### config.mk
export PLATFORM = ihp-sg13g2
export DESIGN_NAME = serial_subtractor
export DESIGN_NICKNAME = d
export VERILOG_FILES = /design/src/rtl/serial_subtractor.sv
export SDC_FILE = /design/constraint.sdc
export NUM_CORES = 1
export LEC_CHECK = 0
export BUFFER_PORTS_ARGS = -buffer_cell sg13g2_buf_4
export CELL_PAD_IN_SITES_DETAIL_PLACEMENT = 2
export CELL_PAD_IN_SITES_GLOBAL_PLACEMENT = 2
export CORE_ASPECT_RATIO = 1.25
export CORE_MARGIN = 20
export CORE_UTILIZATION = 30
export DETAILED_ROUTE_END_ITERATION = 16
export PLACE_DENSITY_LB_ADDON = 0.25
export SETUP_SLACK_MARGIN = 0.05
export SLEW_MARGIN = 30
export SYNTH_ARGS = -nofsm -noshare
export SYNTH_HDL_FRONTEND = slang
export SYNTH_SLANG_ARGS = --single-unit
export TNS_END_PERCENT = 100
### constraint.sdc
create_clock -name clk -period 1.03 [get_ports clk]
set_clock_uncertainty 0.15 [all_clocks]
set_input_delay 0.103 -clock clk [delete_from_list [all_inputs] [get_ports clk]]
set_output_delay 0.103 -clock clk [all_outputs]
set_load 0.01 [all_outputs]
### src/rtl/serial_subtractor.sv
// serial_subtractor
//
// Bit-serial, LSB-first unsigned subtractor producing diff = a - b (mod 2^WIDTH)
// and a borrow flag.
//
// Structure:
//   - One full-subtract cell, reused on every clock.
//   - Shift registers hold both operands and the partial result.
//   - A borrow flop and a bit counter complete the state.
//   - A start/busy/done handshake sequences each operation.
//
// Ports:
//   clk         rising-edge clock
//   rst         synchronous, active-high reset
//   start       one-cycle request; a/b are sampled when it is accepted
//   a           minuend (WIDTH bits)
//   b           subtrahend (WIDTH bits)
//   busy        high while operand bits are being processed
//   done        one-cycle pulse when diff/borrow_out hold a fresh result
//   diff        a - b modulo 2^WIDTH, held until the next result
//   borrow_out  1 when a < b (unsigned), held with diff

module serial_subtractor #(
    parameter int WIDTH = 8
) (
    input  logic             clk,
    input  logic             rst,
    input  logic             start,
    input  logic [WIDTH-1:0] a,
    input  logic [WIDTH-1:0] b,
    output logic             busy,
    output logic             done,
    output logic [WIDTH-1:0] diff,
    output logic             borrow_out
);

    localparam int CW = (WIDTH > 2) ? $clog2(WIDTH) : 1;
    localparam logic [CW-1:0] LAST_BIT = CW'(WIDTH - 1);

    typedef enum logic [1:0] {
        IDLE  = 2'd0,
        SHIFT = 2'd1,
        DONE  = 2'd2
    } state_t;

    state_t           state;
    state_t           state_next;

    logic [WIDTH-1:0] a_sr;
    logic [WIDTH-1:0] b_sr;
    logic [WIDTH-1:0] result;
    logic             brw;
    logic [CW-1:0]    cnt;

    logic             load;
    logic             last_bit;
    logic             d;
    logic             brw_next;
    logic [WIDTH-1:0] result_next;

    // The single full-subtract cell. It works on the current LSBs of both
    // operands plus the borrow carried in from the previous bit. A borrow
    // comes out when the minuend bit is 0 and the subtrahend bit is 1. When
    // both bits are equal, the incoming borrow passes straight through.
    always_comb begin
        d           = a_sr[0] ^ b_sr[0] ^ brw;
        brw_next    = (~a_sr[0] & b_sr[0]) | (~(a_sr[0] ^ b_sr[0]) & brw);
        result_next = {d, result[WIDTH-1:1]};
    end

    // Next-state logic and control strobes.
    // The DONE state accepts a new start exactly like IDLE, which lets
    // operations run back-to-back. A start seen during SHIFT is ignored, so
    // the running operation cannot be disturbed.
    always_comb begin
        state_next = state;
        load       = 1'b0;
        last_bit   = 1'b0;
        case (state)
            IDLE: begin
                if (start) begin
                    load       = 1'b1;
                    state_next = SHIFT;
                end
            end
            SHIFT: begin
                if (cnt == LAST_BIT) begin
                    last_bit   = 1'b1;
                    state_next = DONE;
                end
            end
            DONE: begin
                if (start) begin
                    load       = 1'b1;
                    state_next = SHIFT;
                end else begin
                    state_next = IDLE;
                end
            end
            default: begin
                state_next = IDLE;
            end
        endcase
    end

    // State register. Reset is synchronous, and it wins over any pending
    // start.
    always_ff @(posedge clk) begin
        if (rst) begin
            state <= IDLE;
        end else begin
            state <= state_next;
        end
    end

    // Datapath registers.
    // On acceptance, the operands are captured and the borrow and counter
    // are cleared. During SHIFT, one bit is processed per clock:
    //   - the difference bit enters the result at the MSB;
    //   - everything shifts right, so after WIDTH clocks the LSB-first
    //     stream sits in the correct bit positions.
    // The visible outputs are updated only on the clock that moves into
    // DONE. That clock folds in the final bit straight from the cell, so
    // the outputs never show a partial result.
    always_ff @(posedge clk) begin
        if (rst) begin
            a_sr       <= '0;
            b_sr       <= '0;
            result     <= '0;
            brw        <= 1'b0;
            cnt        <= '0;
            diff       <= '0;
            borrow_out <= 1'b0;
        end else begin
            if (load) begin
                a_sr   <= a;
                b_sr   <= b;
                result <= '0;
                brw    <= 1'b0;
                cnt    <= '0;
            end else if (state == SHIFT) begin
                a_sr   <= a_sr >> 1;
                b_sr   <= b_sr >> 1;
                result <= result_next;
                brw    <= brw_next;
                cnt    <= cnt + CW'(1);
            end

            if (last_bit) begin
                diff       <= result_next;
                borrow_out <= brw_next;
            end
        end
    end

    // Handshake outputs come straight from the registered state.
    always_comb begin
        busy = (state == SHIFT);
        done = (state == DONE);
    end

endmodule

### ihp-sg13g2_excerpts/config.mk
# Some lines of ihp-sg13g2/config.mk
# The design's config.mk overrides what is set with ?=.
export DONT_USE_CELLS += \
sg13g2_lgcp_1 \
sg13g2_sighold \
sg13g2_slgcp_1 \
sg13g2_dfrbp_2
export IO_PLACER_V ?= Metal2
export IO_PLACER_H ?= Metal3
export MIN_ROUTING_LAYER    ?= Metal2
export MAX_ROUTING_LAYER    ?= Metal5
### ihp-sg13g2_excerpts/tech.lef
# Some lines of ihp-sg13g2/lef/sg13g2_tech.lef
LAYER Metal2
  TYPE ROUTING ;
  DIRECTION VERTICAL ;
  PITCH 0.48 ;
  WIDTH 0.20 ;
END Metal2
LAYER Metal3
  TYPE ROUTING ;
  DIRECTION HORIZONTAL ;
  PITCH 0.42 ;
  WIDTH 0.20 ;
END Metal3
LAYER Metal4
  TYPE ROUTING ;
  DIRECTION VERTICAL ;
  PITCH 0.48 ;
  WIDTH 0.20 ;
END Metal4
LAYER Metal5
  TYPE ROUTING ;
  DIRECTION HORIZONTAL ;
  PITCH 0.42 ;
  WIDTH 0.20 ;
END Metal5
# Some lines of ihp-sg13g2/lef/sg13g2_stdcell.lef
SITE CoreSite
  CLASS CORE ;
  SIZE 0.48 BY 3.78 ;
END CoreSite
### ihp-sg13g2_excerpts/setRC.tcl
# Some lines of ihp-sg13g2/setRC.tcl
# Resistance in kohm and capacitance in pF, per um of wire. Final timing uses extracted values instead.
set_layer_rc -layer Metal2 -resistance 2.53519E-03 -capacitance 1.69121E-04
set_layer_rc -layer Metal3 -resistance 1.54329E-03 -capacitance 1.82832E-04
set_layer_rc -layer Metal4 -resistance 6.31424E-04 -capacitance 1.66454E-04
set_layer_rc -layer Metal5 -resistance 6.84051E-04 -capacitance 8.57431E-05
set_wire_rc -signal -resistance 2.07259E-03 -capacitance 1.73072E-04
set_wire_rc -clock -resistance 2.48603E-03 -capacitance 1.44812E-04
### ihp-sg13g2_excerpts/cells.lib
/* Excerpt of the cell library that the flow read, with its values unchanged. Cells: for some kinds
   of gate, the type with the most instances after synthesis (run 1). It also covers part of the
   worst setup path after synthesis (run 1). Delay tables are given for some arcs of that path, cut
   to the rows and columns near its slews and loads. Of an arc's conditions, only those that set its
   delay on the path are kept. The other tables are samples, cut to their first index points. Other
   cells, attributes and tables are omitted. */
/* ihp-sg13g2/lib/sg13g2_stdcell_typ_1p20V_25C.lib */
library (sg13g2_stdcell_typ_1p20V_25C) {
  delay_model : table_lookup;
  capacitive_load_unit (1,pf);
  leakage_power_unit : "1pW";
  time_unit : "1ns";
  voltage_unit : "1V";
  nom_temperature : 25;
  nom_voltage : 1.2;
  operating_conditions (sg13g2_stdcell_typ_1p20V_25C) {
    process : 1;
    temperature : 25;
    voltage : 1.2;
  }
  lu_table_template (TIMING_DELAY_7x7ds1) {
    variable_1 : input_net_transition;
    variable_2 : total_output_net_capacitance;
  }
  power_lut_template (passive_POWER_7x1ds1) {
    variable_1 : input_transition_time;
  }
  cell (sg13g2_buf_8) {
    area : 23.5872;
    pin (X) {
      direction : "output";
      function : "A";
      timing () {
        related_pin : "A";
        timing_sense : positive_unate;
        timing_type : combinational;
        cell_rise (TIMING_DELAY_7x7ds1) {
          index_1 ("0.0186, 0.0966, 0.174");
          index_2 ("0.001, 0.1872");
          values ( \
            "0.0558704, 0.128711", \
            "0.0936785, 0.167695", \
            "0.118276, 0.194256" \
          );
        }
      }
    }
    pin (A) {
      direction : "input";
      capacitance : 0.00856578;
    }
  }
  cell (sg13g2_dfrbpq_1) {
    area : 48.9888;
    cell_leakage_power : 510.516;
    pin (Q) {
      direction : "output";
      function : "IQ";
      timing () {
        related_pin : "CLK";
        timing_sense : non_unate;
        timing_type : rising_edge;
        cell_fall (TIMING_DELAY_7x7ds1) {
          index_1 ("0.0186, 0.0966, 0.174");
          index_2 ("0.001, 0.0234, 0.039");
          values ( \
            "0.154285, 0.209118, 0.243731", \
            "0.191894, 0.246853, 0.281603", \
            "0.217177, 0.272107, 0.306819" \
          );
        }
      }
    }
    pin (CLK) {
      direction : "input";
      capacitance : 0.00276968;
      internal_power () {
        rise_power (passive_POWER_7x1ds1) {
          index_1 ("0.0186, 0.0966");
          values ( \
            "0.0110468, 0.0106605" \
          );
        }
      }
    }
    pin (D) {
      direction : "input";
      capacitance : 0.00141962;
    }
    pin (RESET_B) {
      direction : "input";
      capacitance : 0.00508666;
    }
    ff (IQ,IQN) {
      clear : "RESET_B'";
      clocked_on : "CLK";
      next_state : "D";
    }
  }
  cell (sg13g2_inv_2) {
    area : 7.2576;
    pin (Y) {
      direction : "output";
      function : "!(A)";
      timing () {
        related_pin : "A";
        timing_sense : negative_unate;
        timing_type : combinational;
        cell_rise (TIMING_DELAY_7x7ds1) {
          index_1 ("0.0186, 0.0966");
          index_2 ("0.001, 0.0468");
          values ( \
            "0.0178818, 0.0843021", \
            "0.0336635, 0.126716" \
          );
        }
      }
    }
    pin (A) {
      direction : "input";
      capacitance : 0.00567488;
    }
  }
  cell (sg13g2_mux2_1) {
    area : 18.144;
    pin (X) {
      direction : "output";
      function : "(!S*A0)+(S*A1)";
      timing () {
        related_pin : "S";
        timing_sense : negative_unate;
        timing_type : combinational;
        when : "(A0 * !A1)";
        cell_fall (TIMING_DELAY_7x7ds1) {
          index_1 ("0.0186, 0.0966");
          index_2 ("0.001, 0.0234");
          values ( \
            "0.138607, 0.204684", \
            "0.171992, 0.237997" \
          );
        }
      }
    }
    pin (A0) {
      direction : "input";
      capacitance : 0.00278055;
    }
    pin (A1) {
      direction : "input";
      capacitance : 0.00288461;
    }
    pin (S) {
      direction : "input";
      capacitance : 0.00505031;
    }
  }
  cell (sg13g2_nand2_1) {
    area : 7.2576;
    cell_leakage_power : 81.2456;
    pin (Y) {
      direction : "output";
      function : "!(A*B)";
    }
    pin (A) {
      direction : "input";
      capacitance : 0.00288593;
    }
    pin (B) {
      direction : "input";
      capacitance : 0.00297812;
    }
  }
  cell (sg13g2_nor2_1) {
    area : 7.2576;
    cell_leakage_power : 82.9235;
    pin (Y) {
      direction : "output";
      function : "!(A+B)";
      timing () {
        related_pin : "B";
        timing_sense : negative_unate;
        timing_type : combinational;
        cell_rise (TIMING_DELAY_7x7ds1) {
          index_1 ("0.0186, 0.0966");
          index_2 ("0.001, 0.0234");
          values ( \
            "0.0354437, 0.167884", \
            "0.0583183, 0.203188" \
          );
        }
      }
    }
    pin (A) {
      direction : "input";
      capacitance : 0.00304068;
    }
    pin (B) {
      direction : "input";
      capacitance : 0.00291906;
    }
  }
}
* The excerpt's cells in the synthesized netlist (run 1)
** Instances and area
- nor2_1 :: number 40, area 290.3 µm²
- dfrbpq_1 :: number 38, area 1861.6 µm²
- nand2_1 :: number 33, area 239.5 µm²
- mux2_1 :: number 6, area 108.9 µm²
- buf_8 :: number 2, area 47.2 µm²
- inv_2 :: number 1, area 7.3 µm²
- types not in the excerpt (20) :: number 71, area 693.0 µm²
- all cells :: number 191, area 3247.7 µm²

* Worst setup path after synthesis (run 1), arc by arc
OpenSTA, ideal clock, no wires.
** Start of the path
- Path type :: register to register
- Clock arrival at the launching flip-flop :: 0.0000 ns
** Arc by arc
- dfrbpq_1 :: arc CLK to Q, edge in and out rise to fall, input transition 0.0000 ns, load 0.0044 pF, arc delay 0.1536 ns, arrival at the output 0.1536 ns
- nand2b_2 :: arc A_N to Y, edge in and out fall to fall, input transition 0.0242 ns, load 0.0165 pF, arc delay 0.1221 ns, arrival at the output 0.2758 ns
- inv_2 :: arc A to Y, edge in and out fall to rise, input transition 0.0681 ns, load 0.0189 pF, arc delay 0.0605 ns, arrival at the output 0.3362 ns
- buf_8 :: arc A to X, edge in and out rise to rise, input transition 0.0534 ns, load 0.0398 pF, arc delay 0.0880 ns, arrival at the output 0.4243 ns
- mux2_1 :: arc S to X, edge in and out rise to fall, input transition 0.0346 ns, load 0.0028 pF, arc delay 0.1509 ns, arrival at the output 0.5751 ns
- nor2_1 :: arc B to Y, edge in and out fall to rise, input transition 0.0350 ns, load 0.0030 pF, arc delay 0.0522 ns, arrival at the output 0.6273 ns
- nor3_1 :: arc C to Y, edge in and out rise to fall, input transition 0.0516 ns, load 0.0014 pF, arc delay 0.0350 ns, arrival at the output 0.6622 ns
** At the end point
- Arrival :: 0.6622 ns
- Required time :: 0.7537 ns
- Setup slack :: 0.0914 ns

==> results.cfg, run 1 <==
[outcome]
status = finished with violations
violations = setup timing

[clocking]
cts.clk_slew.worst_paths_ns = 0.04
cts_buffers = 9
cts_tree = done
clk_path_buf_depth = 2
clk_latency_ns = 0.23
cts-htree-levels = 3
cts.sinks = 38
root_buffer = buf_4

[drt]
wl_metal3_um = 2520
route.antenna.remaining_nets = 0
post-route-drc-count = 0
via_per_inst = 4.80
drtPass1Iterations = 3
wl_metal2_um = 4290
wl_per_cell_um = 21.7
vias = 1508
drt-initial-drc-count = 46
wl_metal4_um = 8
wirelength_um = 6820

[cells_and_area]
diodes = 0
synthToLayoutAreaGrowth_pct = 53.5
layout-drive-gt1-share = 0.315
final_common_cell = tiehi
final_cell_mix = tiehi (38), buf_4 (37), dfrbpq_1 (34), nor2_1 (31), nand2_1 (23)
nets = 333
final_core_util = 0.475

[sta]
drv_fanout = 0
tightest_slew_ns = 0.177
relSlewSlack = 0.929
timing.setup.tns_ns = -0.376
period_share = 1.05
maxSlewViolCount = 0
max_freq_mhz = 923
post-route-min-period_ns = 1.08
finalSetupViolCount = 15
final.setup.worst_slack_ns = -0.0536
hold_viol = 0
rsz0062_at_grt = true

[worst_setup_path]
ff2ff_path_depth = 7
crit_type = reg2reg
endpoint = borrow_out
startpoint_type = flop
critPathArrivalTime_ns = 1.05
rrSetupSlack_ns = -0.05
required_ns = 0.99
setup.worst_path.start = state[1]
r2r_end = borrow_out
critPathMaxFanout = 4
cp-end-kind = flop
r2r-start = state[1]

[pwr]
p_comb_frac = 0.123
ir_drop_uv = 3890
seqPwrFrac = 0.665
p_int_mw = 2.62
p_clk_frac = 0.212
p_per_area_mw_per_mm2 = 633
p_switching_uw = 538
switching_share = 0.170
p_leak_nw = 374

[logic_synthesis]
synth.largest_area_cell = dfrbpq_1
seq_area_frac_synth = 0.573
ys_ff_latch = 38
syn_inst = 191
synth_area_per_cell_um2 = 17.0
netlist.area_leader.share = 0.573
synth-main-ff-cell = dfrbpq_1
yosys_warnings = 1
syn_area_mm2 = 0.00325
synth.area.top_cells = dfrbpq_1 (57%), nor2_1 (8.9%), nand2_1 (7.4%), a21oi_1 (5.6%), mux2_1 (3.4%)
synth.distinct_cells = 26

[placement]
dpl.hpwl_um = 5000
place_ws_ns = -0.0260
numPortBuffers = 29
gp_congestion = 0.489

[worst_hold_path]
hold_class = in2reg
hold_path_startpoint = start

[grt]
grt_pass1_wl_um = 10700
grt_pass1_vias = 1666
track_usage = 0.0479
antenna_found_initial = 0
grt-ovfl-total = 0
grt_max_degree = 9

[die]
die_y_um = 156
pin_count = 30
tap-cell-count = 0
rows = 30
core_region_area_mm2 = 0.0105
dieArea_mm2 = 0.0208
die_w_um = 133
initial_core_util = 0.309

[job]
drv_cap = 0
-- synthesized netlist by cell type, types with 2 or more instances --
cell and number:
nor2_1 40, buf_2 4, buf_1 5, buf_8 2
nor2b_1 3, mux2_1 6, nand3_1 3, a21oi_1 20
a22oi_1 2, and2_1 3, nor3_1 8, nand2_1 33
nor4_1 7, nand2b_1 3, dfrbpq_1 38, xor2_1 2
xnor2_1 3
-- registers in the layout, indices dropped and copies added (netlist names) --
register    cells
brw             1
state           2
result          7
b_sr            8
cnt             3
a_sr            8
borrow_out      1
diff            8
-- through the flow --
stage / hold slack [ns] / cells / power (mW) / instance area (um2)
floorplan: 0.0760 / 228 / 2.28 / 3520
CTS: 0.00829 / 306 / 3.15 / 4670
global route: 0.0221 / 314 / 3.29 / 4990
finish: 0.0265 / 314 / 3.16 / 4990
global placement: 0.132 / 269 / 2.38 / 4060
detailed placement: 0.132 / 269 / 2.39 / 4060
-- metal layers --
metal / up-vias / track usage / part of all wire
Metal3: 2 / 0.0651 / 0.37
Metal2: 636 / 0.136 / 0.63
Metal1: 870 / - / -
Metal4: 0 / 0 / 0.0012
Metal5: - / 0 / 0
-- cell families after synthesis --
logic type / after synthesis / share of synthesized area
flops: 38 / 0.573
mux: 6 / 0.0335
simple gates: 104 / 0.258
other cells: 1 / 0.00223
compound gates: 23 / 0.0653
buf+inv: 14 / 0.0453
xor+xnor: 5 / 0.0223
-- area by class of cell --
class                   count  area, um2
flip-flops and latches     38       1870
tie cells                  38        276
inverters                   2       16.3
clock buffers               9        131
multi-input cells         138       1380
fillers                   675       5520
clock inverters             2       10.9
repair buffers             87       1300
-- power by group through the flow --
| stage | Combinational, mW | Clock [mW] | Sequential [mW] |
|---|---|---|---|
| 4_1_cts | 0.352 | 0.701 | 2.10 |
| 2_1_floorplan | 0.165 | 0 | 2.11 |
| 3_5_place_dp | 0.268 | 0 | 2.12 |
| 5_1_grt | 0.428 | 0.756 | 2.10 |
| 6_report | 0.389 | 0.669 | 2.10 |
| 3_3_place_gp | 0.262 | 0 | 2.12 |
-- timing repair --
| item | in CTS | in global routing |
|---|---|---|
| pin swaps | 7 | 11 |
| setup buffers | 9 | 9 |
| endpoints found under the setup margin | 34 | 36 |
| gates resized for setup | 26 | 35 |
| hold endpoints to repair | 17 | 0 |
| hold buffers | 17 | 0 |
-- worst min-delay path by stage --
stage | depth (start not counted) | end
after floorplan | 2 | a_sr[3]
after global placement | 2 | b_sr[4]
after detailed placement | 2 | b_sr[4]
after CTS | 4 | state[0]
after global routing | 4 | state[0]
final | 4 | state[0]
-- critical path, stage by stage (launching register included) --
cell	delay [ns]
dfrbpq_1	0.18
nand2b_2	0.14
buf_8	0.10
nor2_2	0.09
buf_2	0.12
buf_8	0.07
and2_1	0.08
nor3_2	0.03
(Power assumes the default switching activity.)
==> run 2: changes to the inputs <==
--- a/config.mk
+++ b/config.mk
@@ -8,7 +8,6 @@
 export BUFFER_PORTS_ARGS = -buffer_cell sg13g2_buf_4
 export CELL_PAD_IN_SITES_DETAIL_PLACEMENT = 2
 export CELL_PAD_IN_SITES_GLOBAL_PLACEMENT = 2
-export CORE_ASPECT_RATIO = 1.25
 export CORE_MARGIN = 20
 export CORE_UTILIZATION = 30
 export DETAILED_ROUTE_END_ITERATION = 16
==> run 2 against run 1 <==
Compared with the run above:
- the run still ends with setup timing unresolved
- global-route usage increased by 0.17 points
- die area down 0.26%
- combinational power is 9.5% higher
- non-clock buffer count decreased by 3
- via count grew 2.5%
- flip-flop and latch count did not move
- clock power is 0.9% higher
- first-iteration DRC count grew 13%
- cell count fell by 0.96%
- utilization up 2.1 points
- hold slack lost 0.0068 ns
- largest power group unchanged
- highest routed layer unchanged
==> results.cfg, run 2 (synthesis results as in run 1) <==
[drt]
wl_metal4_um = 7
drt-initial-drc-count = 52
route.antenna.remaining_nets = 0
vias = 1545
post-route-drc-count = 0
drtPass1Iterations = 4
wl_metal2_um = 4750
via_per_inst = 4.97
wl_metal3_um = 2740
wl_per_cell_um = 24.1
wirelength_um = 7500

[placement]
numPortBuffers = 29
placedInstanceArea_mm2 = 0.00413
gp_congestion = 0.485
place_ws_ns = -0.0355
dpl.hpwl_um = 5170

[cells_and_area]
reg_top3 = a_sr: 8 flops, b_sr: 8 flops, diff: 8 flops
synthToLayoutAreaGrowth_pct = 55.6
final_area_mm2 = 0.00505
layout-drive-gt1-share = 0.392
final_cell_mix = tiehi (38), dfrbpq_1 (37), buf_4 (37), nor2_1 (24)
final_core_util = 0.496
nets = 330
final_common_cell = tiehi
diodes = 0

[sta]
relSlewSlack = 0.919
finalSetupViolCount = 10
maxSlewViolCount = 0
drv_fanout = 0
tightest_slew_ns = 0.204
max_freq_mhz = 958
period_share = 1.01
hold_viol = 0
rsz0062_at_grt = true
hold-worst-slack_ns = 0.0197
post-route-min-period_ns = 1.04
final.setup.worst_slack_ns = -0.0143

[worst_setup_path]
critPathMaxFanout = 8
crit_type = reg2reg
cp-end-kind = flop
required_ns = 0.99
critPathArrivalTime_ns = 1.00
rrSetupSlack_ns = -0.01
startpoint_type = flop
r2r_end = diff[3]
r2r-start = state[1]
ff2ff_path_depth = 6

[job]
drv_cap = 0

[pwr]
p_per_area_mw_per_mm2 = 633
p_total_mw = 3.20
ir_drop_uv = 4700
p_leak_nw = 345

[grt]
grt_max_degree = 9
track_usage = 0.0497
grt-ovfl-total = 0
antenna_found_initial = 0
grt_pass1_vias = 1721
grt_pass1_wl_um = 11500

[die]
die_y_um = 144
core_region_area_mm2 = 0.0102
initial_core_util = 0.319
pin_count = 30
dieArea_mm2 = 0.0207
rows = 26
tap-cell-count = 0
die_w_um = 144

[clocking]
cts.sinks = 38
clk_path_buf_depth = 2
cts-htree-levels = 3
cts_tree = done
root_buffer = buf_4
cts.clk_slew.worst_paths_ns = 0.04
cts_buffers = 9
clk_latency_ns = 0.22

[outcome]
violations = setup timing
status = finished with violations

[worst_hold_path]
hold_class = in2reg
worstHoldEndpoint = borrow_out
worstHoldPathCells = 3
hold_path_startpoint = rst
==> run 2: cell types whose count changed in the layout (fill, tap and decap cells not counted), moves of 3 or more <==
cell      previous run  this run
dfrbpq_1            34        37
dfrbpq_2             4         1
a21oi_1             13         8
nor2_1              31        24
nor4_2               3         6
nand2_2             10        18
a21oi_2              7        12
nor2_2              10        17
nand2_1             23        15
nor4_1               4         1
==> run 2: report_power, final <==
| group | internal, mW | total, mW | switching (mW) |
|---|---|---|---|
| Combinational | 0.235 | 0.426 | 0.191 |
| Sequential | 2.07 | 2.10 | 0.0287 |
| Clock | 0.326 | 0.675 | 0.349 |
==> run 2: layout make-up <==
class | instances | area [um2]
clock buffers | 9 | 131
clock inverters | 2 | 10.9
fillers | 665 | 5140
inverters | 2 | 16.3
multi-input cells | 138 | 1530
flip-flops and latches | 38 | 1860
tie cells | 38 | 276
repair buffers | 84 | 1230
==> run 2: layer usage <==
layer   track usage  up-vias  part of all wire
Metal1            -      859                 -
Metal2        0.142      682              0.63
Metal3       0.0661        4              0.37
Metal4            0        0           0.00093
Metal5            0        -                 0
==> run 2: per-stage QoR <==
stage,setup TNS [ns],cells
floorplan,0,228
global placement,0,275
detailed placement,-0.171,275
CTS,-0.111,309
global route,-1.46,311
finish,-0.0875,311
==> run 2: critical path, stage by stage, from the launching register on <==
cell and delay (ns):
dfrbpq_1 0.18, nand2b_2 0.16, buf_2 0.12, or2_1 0.13, buf_8 0.10, nand2_2 0.04, a21oi_1 0.05
==> run 2: worst max path at each step <==
stage	start	to	slack, ns	cells after the start
after global placement	state[1]	a_sr[5]	0.01	6
after detailed placement	state[1]	b_sr[0]	-0.04	6
final	state[1]	diff[3]	-0.01	6
after CTS	state[1]	diff[7]	-0.02	6
after global routing	state[1]	busy	-0.08	4
after floorplan	state[1]	a_sr[5]	0.09	6
==> run 2: repair_timing <==
action / CTS / global route
resized for setup: 64 / 13
endpoints found under the setup margin: 37 / 39
setup buffers: 6 / 3
hold endpoints to repair: 16 / 0
pin swaps: 20 / 5
hold buffers: 17 / 0
==> run 3: changes to the inputs <==
--- a/config.mk
+++ b/config.mk
@@ -5,12 +5,12 @@
 export SDC_FILE = /design/constraint.sdc
 export NUM_CORES = 1
 export LEC_CHECK = 0
-export BUFFER_PORTS_ARGS = -buffer_cell sg13g2_buf_4
 export CELL_PAD_IN_SITES_DETAIL_PLACEMENT = 2
 export CELL_PAD_IN_SITES_GLOBAL_PLACEMENT = 2
 export CORE_MARGIN = 20
 export CORE_UTILIZATION = 30
 export DETAILED_ROUTE_END_ITERATION = 16
+export DONT_BUFFER_PORTS = 1
 export PLACE_DENSITY_LB_ADDON = 0.25
 export SETUP_SLACK_MARGIN = 0.05
 export SLEW_MARGIN = 30
==> run 3 against run 2 <==
Compared with the run above:
- the run ends with hold timing, setup timing unresolved
- setup slack lost 0.024 ns
- critical endpoint is now a_sr[7]
- sequential share of layout area up 5.9 points
- non-clock buffer count fell by 47
- count of clock-buffer cells in the layout unchanged
- via count decreased by 12%
- hold slack got worse by 0.24 ns
- die area unchanged
- sequential power about the same
- utilization shrank 6.9 points
==> results.cfg, run 3 (synthesis results as in run 1) <==
[die]
die_y_um = 144
dieArea_mm2 = 0.0207
rows = 26
initial_core_util = 0.319
tap-cell-count = 0
core_region_area_mm2 = 0.0102
pin_count = 30
die_w_um = 144

[worst_setup_path]
startpoint_type = flop
crit_type = reg2reg
endpoint = a_sr[7]
critPathArrivalTime_ns = 0.99
ff2ff_path_depth = 6
r2r_end = a_sr[7]
required_ns = 0.96
rrSetupSlack_ns = -0.04
cp-end-kind = flop
setup.worst_path.start = state[0]
r2r-start = state[0]
critPathMaxFanout = 3

[clocking]
clk_path_buf_depth = 2
cts-htree-levels = 3
clk_latency_ns = 0.23
root_buffer = buf_4
cts_tree = done
cts.clk_slew.worst_paths_ns = 0.04
cts_buffers = 9
cts.sinks = 38

[sta]
hold_viol = 38
maxSlewViolCount = 0
hold-worst-slack_ns = -0.222
rsz0062_at_grt = true
finalSetupViolCount = 13
final.setup.worst_slack_ns = -0.0384
post-route-min-period_ns = 1.07
relSlewSlack = 0.934
timing.setup.tns_ns = -0.196
period_share = 1.04
tightest_slew_ns = 0.166
drv_fanout = 0
max_freq_mhz = 936

[grt]
grt-ovfl-total = 0
grt_pass1_vias = 1622
track_usage = 0.0444
antenna_found_initial = 0
grt_pass1_wl_um = 10200
grt_max_degree = 29

[pwr]
p_per_area_mw_per_mm2 = 718
p_total_mw = 3.13
p_leak_nw = 383
ir_drop_uv = 4310

[drt]
via_per_inst = 5.17
drtPass1Iterations = 3
post-route-drc-count = 0
drt-initial-drc-count = 37
dr.max_layer_used = Metal3
wl_per_cell_um = 24.3
route.antenna.remaining_nets = 0
wirelength_um = 6400
wl_metal4_um = 0
wl_metal3_um = 2660
vias = 1365
wl_metal2_um = 3750

[cells_and_area]
final_cell_mix = tiehi (38), dfrbpq_1 (37), nand2_1 (24), nor2_1 (24), nor2_2 (17)
final_common_cell = tiehi
synthToLayoutAreaGrowth_pct = 34.0
nets = 283
diodes = 0
reg_top3 = a_sr: 8 flops, b_sr: 8 flops, diff: 8 flops
layout-drive-gt1-share = 0.292
fillers = 665

[job]
drv_cap = 0

[worst_hold_path]
hold_path_startpoint = rst
hold_class = in2reg

[outcome]
status = finished with violations
violations = hold timing, setup timing

[placement]
place_ws_ns = -0.0737
gp_congestion = 0.482
dpl.hpwl_um = 4500
numPortBuffers = 0
==> run 3: layout make-up <==
type,count,area [um2],area share
Tie cell,38,276,0.0634
Timing Repair Buffer,37,624,0.143
Clock buffer,9,131,0.0300
Inverter,2,16.3,0.00375
Multi-Input combinational cell,138,1430,0.329
Clock inverter,2,10.9,0.00250
Sequential cell,38,1860,0.428
==> run 3: through the flow <==
step	hold slack, ns	instances	area [um2]	utilization
floorplan	0.0760	228	3520	-
global placement	0.0268	244	3670	0.360
detailed placement	0.0289	244	3670	0.360
CTS	-0.221	262	4230	0.415
global route	-0.225	264	4350	0.427
finish	-0.222	264	4350	0.427
==> run 3: how the worst min path moves through the flow <==
stage	endpoint	slack, ns	depth (start not counted)
floorplan	a_sr[3]	0.08	2
global placement	diff[7]	0.03	1
detailed placement	diff[7]	0.03	1
CTS	diff[7]	-0.22	1
global route	diff[6]	-0.22	1
finish	diff[6]	-0.22	1
==> run 3: routing by layer <==
metal,vias up,track usage
Metal3,0,0.0667
Metal2,597,0.117
Metal4,0,0
Metal1,768,-
Metal5,-,0
==> run 3: timing repair <==
action | in CTS | in global routing
setup buffers | 9 | 3
setup endpoints to repair | 37 | 39
pin swaps | 9 | 7
hold endpoints to repair | 36 | 36
resized for setup | 48 | 21
==> run 3: power breakdown <==
group	switching, mW	internal, mW	total [mW]
Sequential	0.0294	2.07	2.10
Combinational	0.160	0.198	0.358
Clock	0.341	0.326	0.668
==> run 3: critical path, cell delays in order, from the launching register on <==
cell,delay [ns]
dfrbpq_2,0.20
nand2b_1,0.09
buf_8,0.09
buf_8,0.07
buf_1,0.09
a21oi_1,0.09
nor3_1,0.14
